==> src/rtl/riscv_pkg.sv <==
// Shared types and encodings for the memory stage: LSU state, StoreSrc/LoadPart codes
// and the access-size helpers used for byte enables and alignment checks.
package riscv_pkg;

    typedef enum logic [1:0] {
        IDLE   = 2'b00,
        REQ    = 2'b01,
        WAIT_R = 2'b10,
        DONE   = 2'b11
    } lsu_state_t;

    localparam logic [1:0] ST_W = 2'b00;
    localparam logic [1:0] ST_H = 2'b01;
    localparam logic [1:0] ST_B = 2'b10;

    localparam logic [2:0] LD_B  = 3'b000;
    localparam logic [2:0] LD_H  = 3'b001;
    localparam logic [2:0] LD_W  = 3'b010;
    localparam logic [2:0] LD_BU = 3'b100;
    localparam logic [2:0] LD_HU = 3'b101;

    localparam logic [1:0] SZ_B = 2'd0;
    localparam logic [1:0] SZ_H = 2'd1;
    localparam logic [1:0] SZ_W = 2'd2;

    // StoreSrc 11 falls through to a word store
    function automatic logic [1:0] store_size(input logic [1:0] src);
        case (src)
            ST_B:    return SZ_B;
            ST_H:    return SZ_H;
            default: return SZ_W;
        endcase
    endfunction

    function automatic logic [1:0] load_size(input logic [2:0] part);
        case (part)
            LD_B, LD_BU: return SZ_B;
            LD_H, LD_HU: return SZ_H;
            default:     return SZ_W;
        endcase
    endfunction

    function automatic logic [3:0] byte_enables(input logic [1:0] size, input logic [1:0] ofs);
        case (size)
            SZ_B:    return 4'b0001 << ofs;
            SZ_H:    return 4'b0011 << ofs;
            default: return 4'b1111;
        endcase
    endfunction

endpackage

==> src/rtl/load_extend.sv <==
// Combinational load lane select with sign/zero extension on the read-data path.
module load_extend
    import riscv_pkg::*;
(
    input  logic [31:0] rdata,
    input  logic [1:0]  offset,
    input  logic [2:0]  load_part,
    output logic [31:0] data
);

    logic [7:0]  lane_b;
    logic [15:0] lane_h;

    always_comb begin
        case (offset)
            2'd0:    lane_b = rdata[7:0];
            2'd1:    lane_b = rdata[15:8];
            2'd2:    lane_b = rdata[23:16];
            default: lane_b = rdata[31:24];
        endcase
        lane_h = offset[1] ? rdata[31:16] : rdata[15:0];

        case (load_part)
            LD_B:    data = {{24{lane_b[7]}}, lane_b};
            LD_H:    data = {{16{lane_h[15]}}, lane_h};
            LD_BU:   data = {24'd0, lane_b};
            LD_HU:   data = {16'd0, lane_h};
            default: data = rdata;
        endcase
    end

endmodule

==> src/rtl/load_store_unit.sv <==
// MEM-stage load/store unit driving a req/gnt/rvalid data bus and stalling until done.
// Optional bus timeout with BusErrM pulse: define LSU_TIMEOUT_EN.
module load_store_unit
    import riscv_pkg::*;
#(
    parameter int TIMEOUT_CYCLES = 255,
    parameter int TO_W           = 8
) (
    input  logic        clk,
    input  logic        rst_n,
    input  logic        MemWriteM,
    input  logic        MemReadM,
    input  logic [1:0]  StoreSrcM,
    input  logic [2:0]  LoadPartM,
    input  logic [31:0] ALUResultM,
    input  logic [31:0] WriteDataM,
    output logic        StallM,
    output logic        MisalignM,
    output logic        BusErrM,
    output logic [31:0] LoadDataM,
    output logic        mem_req,
    output logic        mem_we,
    output logic [31:0] mem_addr,
    output logic [3:0]  mem_be,
    output logic [31:0] mem_wdata,
    input  logic        mem_gnt,
    input  logic        mem_rvalid,
    input  logic [31:0] mem_rdata
);

    lsu_state_t  state, next_state;
    logic        access, misalign, start, timeout;
    logic [1:0]  size;
    logic [1:0]  offset;
    logic [2:0]  load_part;
    logic [31:0] ext_data;
    logic [31:0] store_data;

    // A write wins when both controls are raised
    assign access    = MemWriteM | MemReadM;
    assign size      = MemWriteM ? store_size(StoreSrcM) : load_size(LoadPartM);
    assign misalign  = ((size == SZ_H) && ALUResultM[0]) ||
                       ((size == SZ_W) && (ALUResultM[1:0] != 2'b00));
    assign MisalignM = (state == IDLE) && access && misalign;
    assign start     = (state == IDLE) && access && !misalign;
    assign mem_req   = (state == REQ);

    always_comb begin
        case (size)
            SZ_B:    store_data = {4{WriteDataM[7:0]}};
            SZ_H:    store_data = {2{WriteDataM[15:0]}};
            default: store_data = WriteDataM;
        endcase
    end

    always_comb begin
        next_state = state;
        StallM     = 1'b0;
        case (state)
            IDLE: begin
                if (start) begin
                    StallM     = 1'b1;
                    next_state = REQ;
                end
            end
            REQ: begin
                StallM = 1'b1;
                if (mem_gnt)
                    next_state = mem_we ? DONE : WAIT_R;
                else if (timeout)
                    next_state = DONE;
            end
            WAIT_R: begin
                StallM = 1'b1;
                if (mem_rvalid || timeout)
                    next_state = DONE;
            end
            DONE:    next_state = IDLE;
            default: next_state = IDLE;
        endcase
    end

    always_ff @(posedge clk or negedge rst_n) begin
        if (!rst_n) begin
            state     <= IDLE;
            mem_we    <= 1'b0;
            mem_addr  <= 32'd0;
            mem_be    <= 4'd0;
            mem_wdata <= 32'd0;
            load_part <= LD_W;
            offset    <= 2'd0;
            LoadDataM <= 32'd0;
        end else begin
            state <= next_state;
            if (start) begin
                mem_we    <= MemWriteM;
                mem_addr  <= {ALUResultM[31:2], 2'b00};
                mem_be    <= byte_enables(size, ALUResultM[1:0]);
                mem_wdata <= store_data;
                load_part <= LoadPartM;
                offset    <= ALUResultM[1:0];
            end
            if ((state == WAIT_R) && mem_rvalid)
                LoadDataM <= ext_data;
        end
    end

    load_extend u_load_extend (
        .rdata     (mem_rdata),
        .offset    (offset),
        .load_part (load_part),
        .data      (ext_data)
    );

`ifdef LSU_TIMEOUT_EN
    logic [TO_W-1:0] to_cnt;

    assign timeout = (to_cnt == TO_W'(TIMEOUT_CYCLES - 1));

    // Counter restarts on every state change, so it is zero on entry to REQ/WAIT_R
    always_ff @(posedge clk or negedge rst_n) begin
        if (!rst_n) begin
            to_cnt  <= '0;
            BusErrM <= 1'b0;
        end else begin
            BusErrM <= timeout && (((state == REQ) && !mem_gnt) ||
                                   ((state == WAIT_R) && !mem_rvalid));
            if (next_state != state)
                to_cnt <= '0;
            else if ((state == REQ) || (state == WAIT_R))
                to_cnt <= to_cnt + 1'b1;
        end
    end
`else
    logic unused_cfg;

    assign timeout    = 1'b0;
    assign BusErrM    = 1'b0;
    assign unused_cfg = (TIMEOUT_CYCLES > 0) && (TO_W > 0);
`endif

endmodule

==> config.mk <==
export PLATFORM = asap7
export DESIGN_NAME = load_store_unit
export DESIGN_NICKNAME = d
export VERILOG_FILES = /design/src/rtl/riscv_pkg.sv /design/src/rtl/load_extend.sv /design/src/rtl/load_store_unit.sv
export SDC_FILE = /design/constraint.sdc
export NUM_CORES = 1
export LEC_CHECK = 0
export BUFFER_PORTS_ARGS = -buffer_cell BUFx2_ASAP7_75t_R
export CAP_MARGIN = 20
export CORE_UTILIZATION = 57
export CORNER = BC
export DETAILED_ROUTE_END_ITERATION = 10
export PLACE_DENSITY_LB_ADDON = 0.25
export SYNTH_ARGS = -nofsm -noshare
export SYNTH_HDL_FRONTEND = slang
export SYNTH_HIERARCHICAL = 1
export SYNTH_MINIMUM_KEEP_SIZE = 0
export SYNTH_SLANG_ARGS = --single-unit
==> constraint.sdc <==
# times in ps, capacitances in fF
create_clock -name clk -period 330 [get_ports clk]
set_input_delay 66 -clock clk [delete_from_list [all_inputs] [get_ports clk]]
set_output_delay 66 -clock clk [all_outputs]
set_load 1 [all_outputs]
==> impl_metrics.csv, run 1 <==
group,metric,value,unit
outcome,outcome,"completed",
finish,drive_gt1_frac,0.359,
global_route,grt_pass1_vias,6705,
timing,final-max-slew-violation-count,0,
yosys,synth.distinct_cells,33,
die,io_pins,212,
timing,setup_viol,0,
worst_setup_path,worst_setup_path_end_kind,"output port",
detailed_routing,vias,7434,
timing,finClkSkew,3.42,ps
worst_setup_path,criticalPathCategory,"reg -> out",
timing,fin_crit_sh,0.875,
clock_network,htreeDepth,3,
flow_run,maxCapViolCount,0,
detailed_routing,vias_per_cell,7.07,
global_route,overflow,0,
die,die_h,14.5,um
global_route,grt_start_max_net_pins,51,
detailed_routing,m2_length,741,um
finish,syn_to_final_growth,23.8,%
clock_network,ctsResizeCount,0,
die,die_width,14.5,um
global_route,grt_use_total,0.123,
timing,finalWorstPathRequiredPeriod,289,ps
worst_setup_path,cp_data_arrival_time,223,ps
pwr,p_per_area,23700,nW/um^2
die,die_area,211,sq um
yosys,yosysWarnings,33,
finish,fin_nets,1061,
clock_network,holdBufCountCts,0,
timing,hold_viol_final,0,
finish,multi_input_area,39.5,sq um
clock_network,cts_tree,"built",
yosys,synth_area,89.6,sq um
worst_hold_path,hold_path_class,"in -> async",
pwr,p_leak,52.2,nW
yosys,yosys_most_used_dff,"DFFASRHQNx1",
placement,place_congestion,0.596,
placement,io_buffers,208,
timing,finalSetupTns,0,ps
yosys,synth.avg_cell_area,0.133,sq um
clock_network,clock_sinks,106,
finish,fillers,876,
worst_setup_path,cp-start-kind,"flop",
detailed_routing,routedWlPerCell,2.06,um
pwr,irDropWorstVdd,6.79,mV
timing,fmax,3460,MHz
worst_setup_path,path_max_fanout,22,
timing,max_slew_margin,0.619,
finish,seq_area,40.2,sq um
detailed_routing,firstDrtPassIters,4,
clock_network,cts_setup_buffers,0,
die,initial_core_util,0.578,
detailed_routing,drt_iter0_drc,289,
clock_network,numCtsBuffers,9,
detailed_routing,drtAntennaViolNets,0,
finish,diodes,0,
yosys,ys_ff_latch,106,
timing,worst_pin_slew,122,ps
worst_setup_path,cp_data_required_time,264,ps
clock_network,path_clk_slew,25,ps
finish,fin_util,0.716,
clock_network,root_buffer,"BUFx4",
detailed_routing,routed_wl,2170,um
yosys,synth_cells,672,
global_route,grt_pass1_wl,3350,um
detailed_routing,drc_errors,0,
clock_network,clkLatencyLatePin,50,ps
timing,rsz0062_at_grt,"false",
die,rows,46,
placement,dp_hpwl,1620,um
detailed_routing,wl_m3,1030,um
yosys,async_reset_ff_frac,1.00,
clock_network,ctsLongestPathBuffers,2,
yosys,yosysSeqAreaShare,0.449,
die,core_area,155,sq um
detailed_routing,wl_m4,293,um
[cells by family (layout without fill, tap and decap cells)]
group                     Yosys count  in the layout  synth area share
buffers and inverters             173            353             0.110
and+or+nand+nor                   195            195             0.204
xor gates and xnor gates            1              1           0.00179
other                               2            109          0.000977
DFF                               106            106             0.449
AOI/OAI and AO/OA                 195            195             0.234
[critical path, cell delays in order, from the launching register on]
cell,delay (ps)
DFFASRHQNx1,52
AND2x2,22
OA21x2,39
AND3x1,30
OR3x1,14
BUFx2,14
[routing by layer]
| layer | up-vias | share of wire | global-route usage |
|---|---|---|---|
| M2 | 3897 | 0.34 | 0.279 |
| M4 | 124 | 0.14 | 0.0505 |
| M5 | 2 | 0.048 | 0.0388 |
| M6 | 0 | 0 | 0 |
| M3 | 636 | 0.47 | 0.237 |
| M7 | - | 0 | 0 |
| M1 | 2775 | - | - |
[state kept, by name, indices dropped and copies added (netlist names)]
register / cells
load_part: 3
mem_wdata: 32
state: 2
mem_be: 4
mem_we: 1
mem_addr: 30
offset: 2
LoadDataM: 32
[metrics by stage]
stage | instances | worst slack, ps | instance area [sq um] | total power [mW] | hold WS (ps)
after floorplan | 779 | 67.6 | 94.3 | 2.01 | 40.2
after global placement | 1035 | 54.1 | 109 | 2.35 | 47.7
after detailed placement | 1035 | 51.5 | 109 | 2.35 | 47.5
after CTS | 1051 | 39.6 | 111 | 2.63 | 24.8
after global routing | 1051 | 32.4 | 111 | 2.72 | 21.2
final | 1051 | 41.1 | 111 | 2.62 | 22.4
[cell usage in the layout, fill, tap and decap left out, types with 11 or more instances in the layout]
master | netlist | final
AO22x1 | 20 | 20
AND4x1 | 47 | 47
TIEHIx1 | 1 | 106
NOR2x1 | 38 | 38
DFFASRHQNx1 | 106 | 106
INVx1 | 115 | 115
AO21x1 | 88 | 88
OA211x2 | 11 | 11
AO221x1 | 19 | 19
BUFx2 | 41 | 209
AND2x2 | 43 | 43
OR3x1 | 35 | 35
OR5x1 | 15 | 15
OA21x2 | 40 | 40
[report_power, final]
group / total, mW / internal [mW] / leakage (nW) / switching [mW]
Sequential: 0.904 / 0.802 / 12.2 / 0.102
Clock: 0.282 / 0.105 / 1.40 / 0.177
Combinational: 1.44 / 0.746 / 38.7 / 0.691
[worst paths after layout]
| path | from | endpoint | slack [ps] | cells past startpoint |
|---|---|---|---|---|
| setup / recovery | state[0]$_DFFE_PN0P_ | StallM | 41 | 5 |
| hold reg to reg | mem_addr[22]$_DFFE_PN0P_ | mem_addr[22]$_DFFE_PN0P_ | 48 | 2 |
| min in group clk | WriteDataM[19] | mem_wdata[19]$_DFFE_PN0P_ | 27 | 2 |
| max in group asynchronous | rst_n | mem_wdata[4]$_DFFE_PN0P_ | 211 | 2 |
| setup reg to reg | state[0]$_DFFE_PN0P_ | mem_wdata[31]$_DFFE_PN0P_ | 80 | 6 |
| hold / removal | rst_n | LoadDataM[8]$_DFFE_PN0P_ | 22 | 1 |
[area by class of cell]
| type | count | area share |
|---|---|---|
| sequential | 106 | 0.362 |
| multi-input combinational | 391 | 0.356 |
| clock buffer | 11 | 0.0110 |
| clock inverter | 5 | 0.00881 |
| inverter | 116 | 0.0459 |
| tap | 92 | 0.0242 |
| timing repair buffer | 221 | 0.149 |
| tie | 109 | 0.0430 |
[cells in the mapped netlist (all sizes together) (2+ instances only)]
library cell  count  area (sq um)
AO21             88          7.70
INV             116          5.09
OA21             40          4.08
AO31              3         0.700
NOR2             38          3.32
OR5              15          1.75
AND4             47          4.80
AO32              8         0.933
AO22             21          2.77
NAND2             4         0.350
OAI21             2         0.233
OR4               3         0.306
OR3              36          3.16
DFFASRHQN       106          40.2
AND3              7         0.612
AND2             44          3.91
AO221            20          2.93
BUF              57          4.77
OA211            11          1.28
No activity file was read; power rests on OpenSTA's default activity.
==> run 2, diff against run 1 <==
--- a/config.mk
+++ b/config.mk
@@ -10,6 +10,7 @@
 export CORE_UTILIZATION = 57
 export CORNER = BC
 export DETAILED_ROUTE_END_ITERATION = 10
+export GPL_TIMING_DRIVEN = 0
 export PLACE_DENSITY_LB_ADDON = 0.25
 export SYNTH_ARGS = -nofsm -noshare
 export SYNTH_HDL_FRONTEND = slang
==> impl_metrics.csv, run 2 (synthesized netlist as in run 1, its figures left out) <==
group,metric,value,unit
clock_network,ctsLongestPathBuffers,2,
detailed_routing,drc_errors,0,
finish,drive_gt1_frac,0.385,
worst_setup_path,path_cells,"AND2x2 -> OA21x2 -> BUFx2 -> BUFx2 -> OA21x2 -> BUFx2",
clock_network,cts_tree,"built",
clock_network,root_buffer,"BUFx4",
worst_setup_path,criticalPathCategory,"reg -> out",
die,die_h,14.5,um
detailed_routing,firstDrtPassIters,6,
finish,mostFrequentLayoutCells,"247 x BUFx2, 115 x INVx1, 106 x DFFASRHQNx1, 106 x TIEHIx1, 88 x AO21x1",
finish,fin_util,0.740,
timing,max_slew_margin,0.599,
placement,dp_hpwl,1790,um
clock_network,ctsResizeCount,0,
timing,rsz0062_at_grt,"false",
detailed_routing,drt_iter0_drc,191,
worst_setup_path,critical-path-max-stage-delay,52,ps
timing,fmax,3280,MHz
detailed_routing,vias_per_cell,7.12,
worst_setup_path,crit_family,"buffers and inverters",
pwr,seqPwrFrac,0.333,
detailed_routing,routed_wl,2290,um
worst_setup_path,cp_data_arrival_time,239,ps
detailed_routing,drtAntennaViolNets,0,
die,io_pins,212,
global_route,grt_pass1_vias,7137,
pwr,p_comb_frac,0.560,
die,initial_core_util,0.578,
worst_setup_path,path_max_fanout,10,
timing,fin_crit_sh,0.924,
pwr,switchingPower,992,uW
clock_network,holdBufCountCts,0,
clock_network,path_clk_slew,24,ps
worst_hold_path,hold_path_class,"in -> reg",
finish,syn_to_final_growth,27.9,%
pwr,irDropWorstVdd,5.94,mV
worst_setup_path,reg2reg_setup_slack,120,ps
global_route,grt_use_total,0.131,
worst_setup_path,cp.depth,6,
timing,worst_pin_slew,128,ps
worst_setup_path,worst_setup_path_end_kind,"output port",
die,die_width,14.5,um
timing,fin_ws,25.0,ps
timing,finClkSkew,4.29,ps
placement,io_buffers,205,
worst_setup_path,r2r_start,"offset[1]$_DFFE_PN0P_",
clock_network,cts_setup_buffers,0,
worst_setup_path,crit_top_cell,"BUFx2",
clock_network,clock_sinks,106,
placement,dp_slack,32.4,ps
pwr,intPower,1.72,mW
global_route,grt_start_max_net_pins,41,
worst_setup_path,cp_data_required_time,264,ps
clock_network,clkLatencyLatePin,51,ps
detailed_routing,vias,7790,
global_route,overflow,0,
placement,place_congestion,0.590,
worst_setup_path,rr_worst_depth,7,
worst_setup_path,crit_start,"state[0]$_DFFE_PN0P_",
worst_setup_path,crit_buf_inv,3,
timing,finalSetupTns,0,ps
timing,finalWorstPathRequiredPeriod,305,ps
worst_setup_path,critical-path-slowest-cell,"DFFASRHQNx1",
timing,hold_viol_final,0,
worst_setup_path,reg2reg_to,"LoadDataM[25]$_DFFE_PN0P_",
pwr,clkPwrFrac,0.107,
clock_network,htreeDepth,3,
finish,diodes,0,
timing,final-max-slew-violation-count,0,
global_route,grt_pass1_wl,3540,um
flow_run,maxCapViolCount,0,
worst_setup_path,crit_end,"MisalignM",
pwr,p_per_area,23700,nW/um^2
finish,fin_nets,1104,
detailed_routing,routedWlPerCell,2.09,um
worst_setup_path,cp-start-kind,"flop",
pwr,p_sw_frac,0.365,
die,core_area,155,sq um
finish,top_regs,"LoadDataM x32, mem_wdata x32, mem_addr x30",
pwr,p_leak,55.5,nW
finish,mostFrequentLayoutCell,"BUFx2",
die,die_area,211,sq um
outcome,outcome,"completed",
timing,setup_viol,0,
clock_network,numCtsBuffers,9,
die,rows,46,
==> run 2: cell count changes in the layout (fill, tap and decap cells not counted), sizes merged <==
cell and change:
BUF +44, CKINVDC -1
==> run 2: metrics by stage <==
stage	cell area, sq um	hold WS (ps)	cells	power, mW
3_3_place_gp	112	46.2	1076	2.42
3_5_place_dp	113	47.4	1078	2.43
6_report	115	26.3	1094	2.72
2_1_floorplan	94.3	40.2	779	2.01
5_1_grt	115	23.5	1094	2.81
4_1_cts	115	26.2	1094	2.71
==> run 2: area by class of cell <==
cell class | instances | area [sq um]
Multi-Input combinational cell | 391 | 39.5
Tap cell | 92 | 2.68
Sequential cell | 106 | 40.2
Clock inverter | 4 | 0.583
Inverter | 116 | 5.09
Fill cell | 873 | 40.4
Timing Repair Buffer | 207 | 15.6
Tie cell | 109 | 4.77
Clock buffer | 12 | 1.46
Buffer | 57 | 4.77
==> run 2: power groups by stage <==
stage / sequential (mW) / clock [mW] / combinational (mW)
2_1_floorplan: 0.908 / 0 / 1.10
3_3_place_gp: 0.918 / 0 / 1.50
3_5_place_dp: 0.921 / 0 / 1.51
4_1_cts: 0.905 / 0.290 / 1.52
5_1_grt: 0.916 / 0.303 / 1.59
6_report: 0.904 / 0.291 / 1.52
==> run 2: layer usage <==
metal	GRT usage	wire [um]	vias to the layer above
M1	-	-	2861
M2	0.281	690	4016
M3	0.259	1110	768
M4	0.0490	351	145
M5	0.0552	138	0
M6	0	0	0
M7	0	0	-
==> run 2: how the worst min path moves through the flow <==
stage | depth (start not counted) | start | endpoint
5_1_grt | 2 | WriteDataM[23] | mem_wdata[23]$_DFFE_PN0P_
4_1_cts | 2 | WriteDataM[21] | mem_wdata[21]$_DFFE_PN0P_
6_report | 2 | WriteDataM[21] | mem_wdata[21]$_DFFE_PN0P_
3_3_place_gp | 2 | mem_be[0]$_DFFE_PN0P_ | mem_be[0]$_DFFE_PN0P_
2_1_floorplan | 0 | rst_n | load_part[1]$_DFFE_PN1P_
3_5_place_dp | 2 | mem_be[0]$_DFFE_PN0P_ | mem_be[0]$_DFFE_PN0P_
==> run 3, diff against run 2 <==
--- a/config.mk
+++ b/config.mk
@@ -7,11 +7,12 @@
 export LEC_CHECK = 0
 export BUFFER_PORTS_ARGS = -buffer_cell BUFx2_ASAP7_75t_R
 export CAP_MARGIN = 20
-export CORE_UTILIZATION = 57
+export CORE_UTILIZATION = 53
 export CORNER = BC
 export DETAILED_ROUTE_END_ITERATION = 10
 export GPL_TIMING_DRIVEN = 0
 export PLACE_DENSITY_LB_ADDON = 0.25
+export SETUP_SLACK_MARGIN = 30.0
 export SYNTH_ARGS = -nofsm -noshare
 export SYNTH_HDL_FRONTEND = slang
 export SYNTH_HIERARCHICAL = 1
==> constraint.sdc (replaced) <==
# times in ps, capacitances in fF
create_clock -name clk -period 305 [get_ports clk]
set_input_delay 61 -clock clk [delete_from_list [all_inputs] [get_ports clk]]
set_output_delay 61 -clock clk [all_outputs]
set_load 1 [all_outputs]
==> impl_metrics.csv, run 3 (synthesized netlist as in run 1, its figures left out) <==
group,metric,value,unit
timing,fmax,3610,MHz
finish,diodes,0,
die,die_width,15,um
outcome,outcome,"completed",
pwr,p_leak,56.6,nW
die,rows,47,
worst_hold_path,hold_path_class,"in -> async",
finish,seq_area,40.2,sq um
detailed_routing,firstDrtPassIters,4,
placement,place_congestion,0.594,
timing,finClkSkew,3.55,ps
clock_network,cts_tree,"built",
finish,fin_util,0.704,
worst_setup_path,cp_data_required_time,244,ps
global_route,grt_pass1_vias,7129,
global_route,top_usage_layer,"M2",
clock_network,htreeDepth,3,
global_route,use_m2,0.265,
clock_network,path_clk_slew,23,ps
die,io_pins,212,
detailed_routing,drtAntennaViolNets,0,
worst_setup_path,critical-path-max-stage-delay,30,ps
detailed_routing,vias,7777,
finish,multi_input_area,39.5,sq um
worst_setup_path,path_max_fanout,10,
worst_setup_path,crit_top_cell,"BUFx2",
clock_network,holdBufCountCts,0,
timing,setup_viol,0,
die,die_area,225,sq um
global_route,grt_start_max_net_pins,44,
worst_setup_path,worst_setup_path_end_kind,"output port",
clock_network,numCtsBuffers,9,
pwr,power,2.98,mW
finish,syn_to_final_growth,29.3,%
timing,hold_viol_final,0,
clock_network,clock_sinks,106,
finish,mostFrequentLayoutCells,"243 x BUFx2, 115 x INVx1, 106 x DFFASRHQNx1, 106 x TIEHIx1, 88 x AO21x1",
worst_setup_path,rr_worst_depth,7,
timing,finalWorstPathRequiredPeriod,277,ps
detailed_routing,routedWlPerCell,2.07,um
worst_setup_path,crit_family,"buffers and inverters",
die,core_area,164,sq um
finish,fillers,979,
timing,max_slew_margin,0.648,
worst_setup_path,cp-start-kind,"input pin",
timing,rsz0062_at_grt,"true",
worst_setup_path,crit_buf_inv,3,
timing,fin_hold_ws,19.1,ps
placement,dp_hpwl,1790,um
timing,fin_ws,28.3,ps
global_route,overflow,0,
die,die_h,15,um
finish,mostFrequentLayoutCell,"BUFx2",
detailed_routing,routed_wl,2280,um
clock_network,ctsLongestPathBuffers,2,
worst_setup_path,path_cells,"BUFx2 -> XNOR2x2 -> AND2x2 -> OA21x2 -> BUFx2 -> OA21x2 -> BUFx2",
die,initial_core_util,0.545,
timing,final-max-slew-violation-count,0,
placement,dp_slack,17.4,ps
detailed_routing,drc_errors,0,
placement,io_buffers,205,
timing,finalSetupTns,0,ps
worst_setup_path,cp_data_arrival_time,216,ps
global_route,grt_util_m3,0.234,
global_route,grt_use_total,0.121,
worst_setup_path,criticalPathCategory,"in -> out",
finish,top_regs,"LoadDataM x32, mem_wdata x32, mem_addr x30",
finish,drive_gt1_frac,0.389,
clock_network,root_buffer,"BUFx4",
pwr,p_per_area,25700,nW/um^2
worst_setup_path,critical-path-slowest-cell,"OA21x2",
timing,worst_pin_slew,113,ps
pwr,irDropWorstVdd,6.16,mV
clock_network,clkLatencyLatePin,51,ps
timing,fin_crit_sh,0.907,
flow_run,maxCapViolCount,0,
global_route,use_m4,0.0485,
global_route,grt_pass1_wl,3520,um
detailed_routing,drt_iter0_drc,242,
finish,fin_nets,1109,
detailed_routing,vias_per_cell,7.06,
worst_setup_path,cp.depth,7,
-- run 3: report_power, final --
group	internal (mW)	switching, mW	leakage, nW
combinational	0.891	0.775	42.8
clock	0.142	0.190	1.64
sequential	0.868	0.111	12.2
total	1.90	1.08	56.6
-- run 3: area by class of cell --
type,count,share of cell area
sequential,106,0.347
multi-input combinational,391,0.341
timing repair buffer,212,0.138
buffer,57,0.0439
inverter,116,0.0439
tie,109,0.0412
tap,94,0.0237
clock buffer,12,0.0135
clock inverter,4,0.00730
-- run 3: metrics by stage --
stage / std cells / instance area, sq um
after global routing: 1101 / 116
final: 1101 / 116
after global placement: 1078 / 112
after floorplan: 779 / 94.3
after detailed placement: 1080 / 113
after CTS: 1098 / 115
-- run 3: worst reg2reg max path: stages, from the launching register on --
cell,delay [ps]
DFFASRHQNx1,42
INVx1,22
INVx2,19
AO21x1,22
AND3x1,34
BUFx3,26
OR3x1,14
AO21x1,13
-- run 3: repair_timing --
action	in CTS	in global routing
resized for setup	7	3
cloned	0	0
setup buffers	2	3
setup endpoints to repair	2	2
pin swaps	2	2
hold endpoints to repair	0	0
-- run 3: layer usage --
layer	vias up	routed length (um)	part of all wire
M6	0	1	0.00044
M2	4075	747	0.33
M3	692	1070	0.47
M4	137	333	0.15
M5	2	134	0.059
M1	2871	-	-
M7	-	0	0
-- run 3: path summary, 6_finish.rpt --
kind / from / to / slack (ps)
max: StoreSrcM[0] / MisalignM / 28
min: rst_n / LoadDataM[30]$_DFFE_PN0P_ / 19
max reg2reg: offset[1]$_DFFE_PN0P_ / LoadDataM[19]$_DFFE_PN0P_ / 101
min reg2reg: mem_be[2]$_DFFE_PN0P_ / mem_be[2]$_DFFE_PN0P_ / 48
max in group asynchronous: rst_n / load_part[1]$_DFFE_PN1P_ / 184
min in group clk: WriteDataM[21] / mem_wdata[21]$_DFFE_PN0P_ / 22
